--- config.mk ---
export PLATFORM = ihp-sg13g2
export DESIGN_NAME = hazard_scoreboard
export DESIGN_NICKNAME = d
export VERILOG_FILES = /design/src/rtl/hazard_scoreboard_pkg.sv /design/src/rtl/sb_counter.sv /design/src/rtl/hazard_scoreboard.sv
export SDC_FILE = /design/constraint.sdc
export NUM_CORES = 1
export LEC_CHECK = 0
export ABC_AREA = 1
export BUFFER_PORTS_ARGS = -buffer_cell sg13g2_buf_2
export CORE_MARGIN = 20
export CORE_UTILIZATION = 40
export DETAILED_ROUTE_END_ITERATION = 8
export SKIP_CTS_REPAIR_TIMING = 1
export SYNTH_ARGS = -nofsm -noshare
export SYNTH_HDL_FRONTEND = slang
export SYNTH_SLANG_ARGS = --single-unit
--- constraint.sdc ---
create_clock -name clk -period 2.51 [get_ports clk]
set_clock_uncertainty 0.2 [all_clocks]
set_input_delay 0.502 -clock clk [delete_from_list [all_inputs] [get_ports clk]]
set_output_delay 0.502 -clock clk [all_outputs]
set_load 0.01 [all_outputs]
--- src/rtl/hazard_scoreboard_pkg.sv ---
// Shared pipeline definitions for the decode-stage hazard scoreboard.
package hazard_scoreboard_pkg;

  localparam int unsigned REG_ADDR_W = 5;
  localparam int unsigned NUM_REGS   = 32;

  // Instruction leaving decode, as seen by the scoreboard.
  typedef struct packed {
    logic                  valid;
    logic [REG_ADDR_W-1:0] rd;
    logic                  wreg;
    logic                  load;
    logic                  long_op;
  } issue_t;

endpackage

--- src/rtl/sb_counter.sv ---
// Per-register pending-write counter: up on long issue, down on writeback,
// saturating, with a sticky underflow flag for writebacks nobody asked for.
module sb_counter #(
  parameter int unsigned CNT_W = 2
) (
  input  logic             clk,
  input  logic             nRst,
  input  logic             inc_i,
  input  logic             dec_i,
  output logic [CNT_W-1:0] cnt_o,
  output logic             busy_o,
  output logic             uflow_o
);

  logic [CNT_W-1:0] cnt_q, cnt_d;
  logic             uflow_q, uflow_d;
  logic             dec_ok;

  // Next count; a matched increment and effective decrement cancel out.
  always_comb begin
    cnt_d   = cnt_q;
    uflow_d = uflow_q;
    dec_ok  = dec_i && (cnt_q != '0);
    if (dec_i && (cnt_q == '0)) begin
      uflow_d = 1'b1;
    end
    if (inc_i && !dec_ok) begin
      if (cnt_q != {CNT_W{1'b1}}) begin
        cnt_d = cnt_q + 1'b1;
      end
    end else if (dec_ok && !inc_i) begin
      cnt_d = cnt_q - 1'b1;
    end
  end

  // Counter and sticky underflow state.
  always_ff @(posedge clk or negedge nRst) begin
    if (!nRst) begin
      cnt_q   <= '0;
      uflow_q <= 1'b0;
    end else begin
      cnt_q   <= cnt_d;
      uflow_q <= uflow_d;
    end
  end

  assign cnt_o   = cnt_q;
  assign busy_o  = (cnt_q != '0);
  assign uflow_o = uflow_q;

endmodule

--- src/rtl/hazard_scoreboard.sv ---
// Decode-side scoreboard for writes that EXE/MEM forwarding cannot cover:
// a load still in EXE, and long-latency results retiring through wb_*.
module hazard_scoreboard #(
  parameter int unsigned CNT_W    = 2,
  parameter int unsigned NUM_REGS = hazard_scoreboard_pkg::NUM_REGS
) (
  input  logic                                       clk,
  input  logic                                       nRst,
  input  logic [hazard_scoreboard_pkg::REG_ADDR_W-1:0] addr1DEC,
  input  logic [hazard_scoreboard_pkg::REG_ADDR_W-1:0] addr2DEC,
  input  logic                                       use1DEC,
  input  logic                                       use2DEC,
  input  logic                                       issue_valid,
  input  logic [hazard_scoreboard_pkg::REG_ADDR_W-1:0] issue_rd,
  input  logic                                       issue_wreg,
  input  logic                                       issue_load,
  input  logic                                       issue_long,
  input  logic                                       wb_valid,
  input  logic [hazard_scoreboard_pkg::REG_ADDR_W-1:0] wb_rd,
  input  logic                                       flush,
  output logic                                       stall,
  output logic [NUM_REGS-1:0]                        busy,
  output logic                                       err
);

  import hazard_scoreboard_pkg::*;

  issue_t                iss;
  logic [CNT_W-1:0]      cnt [NUM_REGS];
  logic [NUM_REGS-1:0]   nz;
  logic [NUM_REGS-1:0]   uflow;
  logic                  hz1, hz2, hz_full, stall_int, accept;
  logic                  inc_en, dec_en;

  logic                  ld_valid_q, ld_valid_d;
  logic [REG_ADDR_W-1:0] ld_rd_q, ld_rd_d;

  // Bundle the decode-side issue request.
  always_comb begin
    iss.valid   = issue_valid;
    iss.rd      = issue_rd;
    iss.wreg    = issue_wreg;
    iss.load    = issue_load;
    iss.long_op = issue_long;
  end

  // Hazard detection and issue acceptance; purely combinational, no added latency.
  always_comb begin
    hz1 = use1DEC && (addr1DEC != '0) &&
          ((ld_valid_q && (ld_rd_q == addr1DEC)) || (cnt[addr1DEC] != '0));
    hz2 = use2DEC && (addr2DEC != '0) &&
          ((ld_valid_q && (ld_rd_q == addr2DEC)) || (cnt[addr2DEC] != '0));
    // A further long write to a saturated register would overflow its counter.
    hz_full   = iss.valid && iss.wreg && iss.long_op && (cnt[iss.rd] == {CNT_W{1'b1}});
    stall_int = !flush && (hz1 || hz2 || hz_full);
    accept    = iss.valid && !stall_int && !flush;
    inc_en    = accept && iss.wreg && iss.long_op && (iss.rd != '0);
    dec_en    = wb_valid && (wb_rd != '0);
  end

  // Load tracker follows whatever enters EXE; a bubble or flush clears it.
  always_comb begin
    ld_valid_d = accept && iss.wreg && iss.load && (iss.rd != '0);
    ld_rd_d    = iss.rd;
  end

  // Load tracker state.
  always_ff @(posedge clk or negedge nRst) begin
    if (!nRst) begin
      ld_valid_q <= 1'b0;
      ld_rd_q    <= '0;
    end else begin
      ld_valid_q <= ld_valid_d;
      ld_rd_q    <= ld_rd_d;
    end
  end

  // x0 is hard-wired zero and never tracked.
  assign cnt[0]   = '0;
  assign nz[0]    = 1'b0;
  assign uflow[0] = 1'b0;

  for (genvar i = 1; i < NUM_REGS; i++) begin : g_cnt
    sb_counter #(
      .CNT_W(CNT_W)
    ) u_cnt (
      .clk    (clk),
      .nRst   (nRst),
      .inc_i  (inc_en && (iss.rd == REG_ADDR_W'(i))),
      .dec_i  (dec_en && (wb_rd == REG_ADDR_W'(i))),
      .cnt_o  (cnt[i]),
      .busy_o (nz[i]),
      .uflow_o(uflow[i])
    );
  end

  assign stall = stall_int;
  assign busy  = nz;
  assign err   = |uflow;

endmodule

Word-level counts from Yosys, hierarchy flattened
Cells that the tools add are included.
Widths: inputs -> output; s select.
{"block": "totals", "regBits": 99, "input_bits": 30, "out_inout_bits": 34, "word_cells": 764}
{"block": "op_classes", "addsub": 62, "magnitude_cmp": 3, "eq_ne": 127, "muxes": 102, "bitwise": 3, "n_reduce_logical": 403}
{"operator": "$logic_and 1x1->1", "n": 204}
{"operator": "$mux 2", "n": 99}
{"operator": "$eq 5x5->1 const B", "n": 32}
{"operator": "$reduce_bool 2->1", "n": 64}
{"operator": "$ne 2x2->1 const B", "n": 62}
{"operator": "$eq 5x4->1 const B", "n": 16}
{"operator": "$logic_not 1->1", "n": 64}
{"operator": "$add 2x1->2 const B", "n": 31}
{"operator": "$logic_not 2->1", "n": 31}
{"operator": "$reduce_and 2->1", "n": 31}
{"operator": "$sub 2x1->2 const B", "n": 31}
{"operator": "$eq 5x3->1 const B", "n": 8}
{"operator": "$reduce_or 31->1", "n": 1}
{"operator": "$bmux 2 s5", "n": 3}
{"operator": "$eq 5x2->1 const B", "n": 4}
{"operator": "$reduce_bool 5->1", "n": 4}
{"operator": "$ge 6x6->1 const B", "n": 3}
{"operator": "$not 5->6", "n": 3}
{"operator": "$eq 5x1->1 const B", "n": 2}
{"operator": "$eq 5x5->1", "n": 2}
{"operator": "$logic_or 1x1->1", "n": 4}
{"operator": "$eq 2x2->1 const B", "n": 1}

Longest topological paths before layout
Gate-level depths: netlist (run 1).
{"block": "logic_depth", "ltp_word": 21, "mapped_depth": 22, "ltp_nobuf": 19}

Hierarchy
A second synthesis (run 1) with hierarchy kept.
{"block": "hier_totals", "hier_cells": 1106, "area_unflattened_um2": 13314.6}
{"mod": "sb_counter", "instances": 31, "cells_each": 19, "area_each_um2": 275.8, "seq_area_each_um2": 147.0}
{"mod": "hazard_scoreboard", "instances": 1, "cells_each": 517, "area_each_um2": 4766.3, "seq_area_each_um2": 293.9}

Worst setup path before layout (run 1)
Ideal clock, no wire load.
{"block": "synth_path", "kind": "in2reg", "from": "input port issue_rd[0] (netlist name)", "to": "register g_cnt[24].u_cnt.cnt_q[0]", "setup_ns": 0.125, "arrival_time_ns": 1.777, "required_ns": 2.185, "setup_slack_ns": 0.408, "stages": 21, "path_buffers": 4, "path_cell_list": "buf_16 inv_8 nor2_2 buf_8 nand2_1 nand2_1 nor2_1 nor2b_1 nor2_2 nand2_1 nand3_1 nand2_1 nand2_1 nand2_2 nor3_2 nand2_2 nor2_2 buf_8 buf_8 nand2_1 xor2_1"}
{"block": "synth_via", "elab_chain_cells": 19, "elab_cells_between_ends": 24, "cone_classes": "3 x eq/ne; 4 x mux; 1 x bitwise; 16 x reduce/logical"}
{"element": "start: declaration", "line": "hazard_scoreboard.sv:14", "rtl": "input logic [hazard_scoreboard_pkg::REG_ADDR_W-1:0] issue_rd,"}
{"element": "$not 5->6 (implied by the code)", "line": "hazard_scoreboard.sv:54", "rtl": "hz_full = iss.valid && iss.wreg && iss.long_op && (cnt[iss.rd] == {CNT_W{1'b1}});"}
{"element": "$bmux 2 s5", "line": "hazard_scoreboard.sv:54"}
{"element": "$mux 2 (implied by the code) (2 in a row)", "line": "hazard_scoreboard.sv:54"}
{"element": "$eq 2x2->1", "line": "hazard_scoreboard.sv:54"}
{"element": "$logic_and 1x1->1", "line": "hazard_scoreboard.sv:54"}
{"element": "$logic_or 1x1->1", "line": "hazard_scoreboard.sv:55", "rtl": "stall_int = !flush && (hz1 || hz2 || hz_full);"}
{"element": "$logic_and 1x1->1", "line": "hazard_scoreboard.sv:55"}
{"element": "$logic_not 1->1", "line": "hazard_scoreboard.sv:56", "rtl": "accept = iss.valid && !stall_int && !flush;"}
{"element": "$logic_and 1x1->1 (2 in a row)", "line": "hazard_scoreboard.sv:56"}
{"element": "$logic_and 1x1->1 (3 in a row)", "line": "hazard_scoreboard.sv:57", "rtl": "inc_en = accept && iss.wreg && iss.long_op && (iss.rd != '0);"}
{"element": "$logic_and 1x1->1 *", "line": "hazard_scoreboard.sv:89", "rtl": ".inc_i (inc_en && (iss.rd == REG_ADDR_W'(i))),"}
{"element": "$logic_not 1->1", "line": "sb_counter.sv:31", "rtl": "end else if (dec_ok && !inc_i) begin"}
{"element": "$logic_and 1x1->1", "line": "sb_counter.sv:31"}
{"element": "$reduce_bool 2->1 (no line)"}
{"element": "$reduce_and 2->1 (no line)"}
{"element": "end signal: assignment", "line": "sb_counter.sv:42", "rtl": "cnt_q <= cnt_d;"}
{"element": "end: declaration", "line": "sb_counter.sv:15", "rtl": "logic [CNT_W-1:0] cnt_q, cnt_d;"}
Every way passes the cells marked *; elsewhere a longest branch is shown, timed or not. The select of a mux whose other input is x is not followed.
A chain may end at the register's enable or synchronous reset.

Worst setup path in the final report (run 1)
{"block": "layout_path", "from": "input port issue_rd[1] (netlist name)", "to": "output port stall"}
{"block": "layout_via", "elab_chain_cells": 8}
{"element": "$not 5->6 (implied by the code)", "line": "hazard_scoreboard.sv:54"}
{"element": "$bmux 2 s5", "line": "hazard_scoreboard.sv:54"}
{"element": "$mux 2 (implied by the code) (2 in a row)", "line": "hazard_scoreboard.sv:54"}
{"element": "$eq 2x2->1", "line": "hazard_scoreboard.sv:54"}
{"element": "$logic_and 1x1->1", "line": "hazard_scoreboard.sv:54"}
{"element": "$logic_or 1x1->1", "line": "hazard_scoreboard.sv:55"}
{"element": "$logic_and 1x1->1", "line": "hazard_scoreboard.sv:55"}
{"element": "end: declaration", "line": "hazard_scoreboard.sv:21", "rtl": "output logic stall,"}
No other way between the ends. The select of a mux whose other input is x is not followed.

==> flow_results.org, run 1 <==
** Route
- Drc violations :: 0
- Across all layers, the routed design uses 7387 vias.
- After detailed routing, the average wire length per cell comes to 28.1 um.
- Using the TritonRoute via totals, the vias-per-cell ratio works out to just over 6.
- Routed wl Metal3 :: 15.7 mm
- The final layout contains routed wiring with a total length of between 30 and 40 mm.
- For this block, wires on Metal2 add up to 16.2 mm.
- Iteration count of the initial detailed-routing pass :: 5
- Top routing layer in use :: Metal5
- The detailed router finished its first iteration with 464 violations.
- Metal4 wire length :: 2.18 mm
- Antenna-violating nets left :: 0

** Yosys
- Largest area contributor in the netlist :: dfrbpq_1
- Of the synthesized area, sequential elements account for 0.365.
- Unique cell type count in the Yosys netlist :: 33
- The number of nets handed over by synthesis was 1127.
- For this run, the number of Yosys warnings is 1.
- Synthesis produced ~1100 cells.
- Number of storage elements in the synthesis netlist :: between 90 and 100
- The share of synthesized area in the top cell type comes to 0.365.
- A synthesized cell averages approximately 12 um^2.
- After synthesis, the cell types taking the most area are dfrbpq_1 (37%), nand2_1 (15%), nor2_1 (7.7%).
- The synthesized netlist occupies a cell area of 13300 um^2.

** Place
- Detail Placement HPWL :: approximately 29 mm
- # port buffers :: 62
- Routability-driven placement finished with a final weighted congestion of 0.508.
- The number of placed instances, taps included, is 1175.

** Timing
- The final count of hold timing violations is 0.
- Pins over their fanout limit :: 1
- Total negative slack for setup checks :: 0 ps
- Across all hold checks on the routed design, the worst slack comes to roughly 85 ps.
- Of the available clock period, the critical path in the final layout requires 0.955.
- Tightest Pin Transition :: 307 ps
- Fin crit period :: 2400 ps
- Measured against its own limit, the worst slew margin works out to 0.878.
- Max Slew Vio Count :: 0
- Final setup violation count :: 0
- Maximum clock frequency :: 417 MHz
- Setup repair after global routing missed its margin :: false

** Worst setup path
- The number of buffers and inverters on the critical path is 4.
- Critical path peak fanout :: 8
- Count of cells along the worst register-to-register path :: 20
- Endpoint of the most critical register-to-register path :: g_cnt[28].u_cnt.cnt_o[0]
- The critical path runs through a total of 17 cells.
- Start-to-end type of the worst setup path :: input port to output port
- The most critical setup path has its startpoint at issue_rd[1].
- The worst setup path is captured at an output port.
- Family with the most delay on the worst path :: simple AND/OR/NAND/NOR gates
- The critical path ends at stall.
- Data arrives at the worst endpoint at around 1700 ps.
- Origin of the critical flop-to-flop path :: g_cnt[29].u_cnt.cnt_o[1]
- WP data required :: 1810 ps
- Max stage delay on crit path :: 140 ps
- Nature of the critical path startpoint :: input port
- Traced cell by cell, the critical path runs through buf_4 > nor2_2 > buf_8 > nand2_1 > nand2_1 > nor2_2 > nor2_2 > nor2_2 > nand2_1 > nand3_1 > nand2_1 > nand2_2 > nand2_2 > buf_1 > nor2_2 > nor2_2 > buf_2.
- Critical-path cell with the highest stage delay :: nor2_2
- The setup check on the worst reg-to-reg path leaves a slack of 300 ps.
- CP dominant cell by count :: nor2_2

** Global route
- Global route overflow :: 0
- For this run, the total global-route usage over all layers was measured as 0.0923.
- Antenna violations before repair :: 0
- The first global-routing pass estimated between 50 and 60 mm of wire.
- Maximum number of pins on one net before global-route repair :: 17
- The number of global-route vias before repair was 6998.

** Pwr
- Leakage power of the design :: 1160 nW
- In this run the power density over the cells is ~330 nW/um^2.
- IR analysis of the VDD net gives a maximum drop of 0.0134 V.
- Pwr Total :: 4.88 mW

** Layout
- Proportion of layout cells with a drive suffix above 1 :: 0.161
- Register Area :: about 4800 um^2
- Layout overhead on the synthesized area :: 11.3%
- Net count of the finished layout :: around 1200
- The finished layout holds 1209 standard cells, fillers aside.
- Layout fillers :: 2056
- The library cell used most frequently in the layout, excluding fill and tap cells, is nand2_1.
- Summing all multi-input logic gate instances after layout gives between 6000 and 7000 um^2.
- 0 antenna diodes ended up in the layout.
- Leading cell types in the layout, fill and taps excluded :: nand2_1 (279), inv_1 (149), nor2_1 (130), nand3_1 (102), dfrbpq_1 (99)
- Util after Layout :: 0.457

** Hold path
- The min-delay analysis places its worst path in the category flip-flop to flip-flop.
- The worst hold path begins at g_cnt[10].u_cnt.uflow_o.

** Die
- Number of tapcells :: 0
- The die covers 49400 um^2.
- Initial core utilization :: 0.411
- Total core area :: 32300 um^2
- The initialized floorplan defines 47 standard-cell rows.
- The die is 222 um tall.
- Width of the die :: 222 um
- I/O pin count :: 64

** Clock network
- Clock tree from TritonCTS :: built
- The clock tree synthesis step divided the H-tree into 4 levels.
- Maximum clock path buffer count :: 2
- The cell sitting at the root of the clock tree is a buf_8.
- Clock latency on the worst-skew pair, taken at its later pin, is 310 ps.
- TritonCTS Buffers :: 17
- Clock-pin slew was measured on the worst setup and hold paths at approximately 30 ps.
- The clock net in this run drives a total of 99 sinks.

** Status
- The checks that failed: fanout limit.
- Run status :: finished, violations left

** Run
- Max-cap violations in this run came to 0.
-- power breakdown --
group | switching [mW] | total, mW | internal (mW)
registers | 0.165 | 2.52 | 2.36
logic | 0.541 | 0.891 | 0.351
clock network | 0.501 | 1.47 | 0.970
total | 1.21 | 4.88 | 3.68
-- per-stage QoR --
step,worst slack (ps),area [um^2]
3_3_place_gp,-90.9,13800
6_report,114,14800
3_5_place_dp,-101,13800
2_1_floorplan,408,13300
5_1_grt,2.46,14800
4_1_cts,-108,14600
-- routing by layer --
layer   GRT usage  vias to the layer above
Metal1          -                     3688
Metal2      0.226                     3388
Metal3      0.150                      304
Metal4    0.00126                        7
Metal5          0                        -
-- tightest hold or removal path, delay by kind of cell (launching register included) --
family                 cells  cell delay (ps)
AOI/OAI and AO/OA          1               40
buffers and inverters      1               40
DFF                        1              180
-- area by class of cell --
class / count / share of cell area
tie cells: 1 / 0.000491
multi-input cells: 792 / 0.468
repair buffers: 142 / 0.0903
clock inverters: 13 / 0.00479
flip-flops and latches: 99 / 0.328
clock buffers: 17 / 0.0507
inverters: 145 / 0.0577
-- synth_stat cells --
master / n
buf_8: 10
a221oi_1: 1
inv_2: 2
and3_1: 2
xor2_1: 19
nor4_1: 4
nor2b_1: 23
buf_1: 38
inv_1: 136
nand4_1: 18
xnor2_1: 15
a21oi_1: 41
nand3b_1: 2
inv_8: 3
inv_4: 4
tielo: 1
nand2_1: 283
nand2_2: 29
nor2b_2: 9
nor3_1: 14
nor2_2: 31
nor2_1: 141
a22oi_1: 6
nand3_1: 102
dfrbpq_1: 99
and2_1: 5
a21o_1: 10
buf_2: 5
buf_4: 5
buf_16: 2
o21ai_1: 24
nand2b_1: 12
nor3_2: 1
-- state kept, by name, indices dropped and copies added (netlist names) --
signal	cells
ld_rd_q	5
g_cnt.u_cnt.cnt_o	62
g_cnt.u_cnt.uflow_o	31
ld_valid_q	1
-- worst min path at each step --
stage                         endpoint  depth (start not counted)  slack [ps]
2_1_floorplan  g_cnt[10].u_cnt.uflow_o                          2          60
3_3_place_gp   g_cnt[12].u_cnt.uflow_o                          1          70
4_1_cts         g_cnt[2].u_cnt.uflow_o                          1          80
5_1_grt        g_cnt[20].u_cnt.uflow_o                          1          90
6_report       g_cnt[10].u_cnt.uflow_o                          2          90
3_5_place_dp   g_cnt[12].u_cnt.uflow_o                          1          80
-- cell families after synthesis --
kind of cell           share of synthesized area
other                                   0.000546
XOR/XNOR                                  0.0371
AO/OA/AOI/OAI                             0.0599
flip-flops                                 0.365
AND/OR/NAND/NOR                            0.419
buffers and inverters                      0.118
Note: power is estimated with default switching activity, not from simulation.
==> run 2: changes to the inputs <==
--- a/config.mk
+++ b/config.mk
@@ -7,6 +7,7 @@
 export LEC_CHECK = 0
 export ABC_AREA = 1
 export BUFFER_PORTS_ARGS = -buffer_cell sg13g2_buf_2
+export CORE_ASPECT_RATIO = 1.4
 export CORE_MARGIN = 20
 export CORE_UTILIZATION = 40
 export DETAILED_ROUTE_END_ITERATION = 8
==> flow_results.org, run 2 (same netlist as run 1, synthesis figures left out) <==
** Status
- Run status :: finished, violations left
- Failing checks :: fanout limit

** Clock network
- Clock tree from TritonCTS :: built
- Maximum clock path buffer count :: 2
- After clock tree synthesis, the clock-pin slew on the worst setup and hold paths is 30 ps.
- Sink count of the clock tree :: 99
- Root buf cell :: buf_8
- TritonCTS created 17 clock buffers.
- In this run the number of H-tree levels came out at 4.
- Insertion delay to the later sink of the worst-skew pair :: 310 ps

** Layout
- Proportion of layout cells with a drive suffix above 1 :: 0.153
- Layout overhead on the synthesized area :: 11.3%
- For this run, the post-layout net count is approximately 1200.
- Leaving out fill and tap cells, the most frequent cell in the layout is nand2_1.
- Antenna diode instance count :: 0
- Util after Layout :: 0.455
- In the layout the commonest cells are nand2_1 (283), inv_1 (149), nor2_1 (137), nand3_1 (102), dfrbpq_1 (99).
- After filler insertion, the fill cell instance count of the layout stands at 2066.
- The register with the most flip-flops in the layout has 62 of them.

** Route
- The count of nets left with antenna violations once routing finished came out at 0.
- Dividing the detail-routed wire length by the instance count gives roughly 28 um.
- In the routed design, unresolved DRC markers number 0.
- Detailed routing inserted a total of 7328 vias.
- Iteration count of the initial detailed-routing pass :: 5
- In this run, the number of DRC markers left after iteration 0 of detailed routing was 542.
- Routed via count divided by cell count :: 6.02
- Total length of routed wires :: 33.8 mm

** Place
- The congestion estimate from routability-driven global placement came to 0.590.
- # port buffers :: 62
- After legalization and detailed placement, the total HPWL measured 28.6 mm.

** Worst setup path
- The worst register-to-register path begins at g_cnt[21].u_cnt.cnt_o[0].
- Of all nets on the critical path, the largest fanout is 7.
- The endpoint identified for the worst register-to-register timing path is g_cnt[27].u_cnt.cnt_o[1].
- The worst register-to-register path has a setup slack of 280 ps.
- Count of cells along the worst register-to-register path :: 19
- At the worst endpoint, the arrival time is 1660 ps.
- The critical path is of the input port to output port type.
- WP data required :: about 1800 ps
- STA classifies the critical path endpoint as an output port.
- The worst setup path is launched from an input port.

** Hold path
- Classification of the worst-slack hold path :: flip-flop to flip-flop
- Terminating pin of the worst hold path :: g_cnt[2].u_cnt.uflow_o
- Origin of the worst min-delay path :: g_cnt[2].u_cnt.uflow_o
- Along the worst hold path, the cell count comes to 1.

** Pwr
- The share of total power dissipated in the clock network is 0.304.
- Internal power comes to roughly 3.7 mW.
- After layout, the design draws a total of 4.88 mW.
- Power density over the cells :: between 300 and 400 nW/um^2
- The analysis attributes to net switching a power of between 1 and 1.5 mW.
- Worst vdd rail ir drop :: 0.0102 V
- Leakage power of the design :: 1170 nW
- Of the total power, registers draw 0.516.
- Portion of total power attributed to combinational logic :: 0.180
- Of the total power, the share spent switching nets is 0.248.

** Global route
- The number of global-route vias before repair came to a little under 7000.
- The first global-routing pass estimated between 40 and 50 mm of wire.
- Global route overflow :: 0
- Maximum number of pins on one net before global-route repair :: 17
- Antenna violations before repair :: 0
- Across every metal layer, demand over resource in global routing totals 0.0913.

** Timing
- Of the available clock period, the critical path in the final layout requires 0.941.
- The worst pin sits at a relative slew slack of 0.879.
- Tightest Pin Transition :: 303 ps
- For the finished layout, the period the worst path requires is between 2000 and 2500 ps.
- The max-fanout violation count came to 1.
- The max-slew violation count was 0.
- Final setup violation count :: 0
- Setup repair after global routing missed its margin :: false
- Maximum clock frequency :: 423 MHz
- Adding up every negative setup slack in the final design gives 0 ps.
- Final hold violation count :: 0

** Die
- Die footprint :: 49600 um^2
- Row generation in the floorplan step produced 56 rows.
- From left edge to right edge, the die measures 194 um.
- Die height :: between 200 and 300 um
- The total area inside the core boundary comes to approximately 33000 um^2.
- Number of tapcells :: 0
- Initial core utilization :: 0.409
- During I/O placement, the number of pins put on the boundary was 64.

** Run
- Max-Cap Viols :: 0
-- run 2: cell count changes in the layout (fill, tap and decap cells not counted), moves of 4 or more --
cell | before | now
buf_1 | 60 | 66
buf_4 | 2 | 8
buf_8 | 11 | 7
nand2_1 | 279 | 283
nand2_2 | 33 | 29
nor2_1 | 130 | 137
nor2_2 | 42 | 35
-- run 2: worst max path at each step --
stage	from	to	slack, ps	depth (start not counted)
after floorplan	issue_rd[0]	g_cnt[24].u_cnt.cnt_o[0]	410	21
after global placement	issue_rd[1]	g_cnt[12].u_cnt.cnt_o[0]	-50	22
after detailed placement	issue_rd[1]	g_cnt[12].u_cnt.cnt_o[1]	-120	22
after CTS	issue_rd[1]	stall	-20	17
after global routing	issue_rd[1]	stall	20	18
final	issue_rd[1]	stall	150	18
-- run 2: through the flow --
step	worst slack (ps)	cells	cell area, um^2	hold slack [ps]
3_3_place_gp	-49.6	1183	13900	72.5
2_1_floorplan	408	1097	13300	60.2
6_report	148	1218	14800	85.0
3_5_place_dp	-116	1183	13900	75.7
5_1_grt	15.3	1218	14800	68.0
4_1_cts	-15.8	1213	14700	83.8
-- run 2: layout make-up --
cell class	instances	area (um^2)	share of cell area
multi-input cells	792	6870	0.465
flip-flops and latches	99	4850	0.328
repair buffers	151	1380	0.0934
inverters	145	853	0.0577
clock buffers	17	749	0.0507
clock inverters	13	70.8	0.00479
tie cells	1	7.26	0.000491
-- run 2: power groups by stage --
stage / Clock [mW] / Combinational, mW / Sequential [mW]
after floorplan: 0 / 0.627 / 2.47
after CTS: 1.49 / 0.872 / 2.52
after detailed placement: 0 / 0.866 / 2.54
after global placement: 0 / 0.849 / 2.54
after global routing: 1.55 / 0.983 / 2.54
final: 1.49 / 0.878 / 2.52
-- run 2: metal layers --
metal | wire length, um | global-route usage | up-vias
Metal2 | 17100 | 0.235 | 3309
Metal4 | 2790 | 0.00944 | 6
Metal5 | 20 | 0 | -
Metal3 | 13900 | 0.132 | 313
Metal1 | - | - | 3700
-- run 2: worst max-delay path, cell delays in order --
cell	delay, ps
buf_4	100
buf_8	90
inv_4	50
nor2_2	70
buf_8	100
nand2_1	50
nand2_1	50
nor2_1	40
nor2_1	90
nor2_2	70
nand2_1	40
nand3_1	70
nand2_1	40
nand2_1	60
nand2_2	50
nor2_2	40
nor2_1	60
buf_2	90
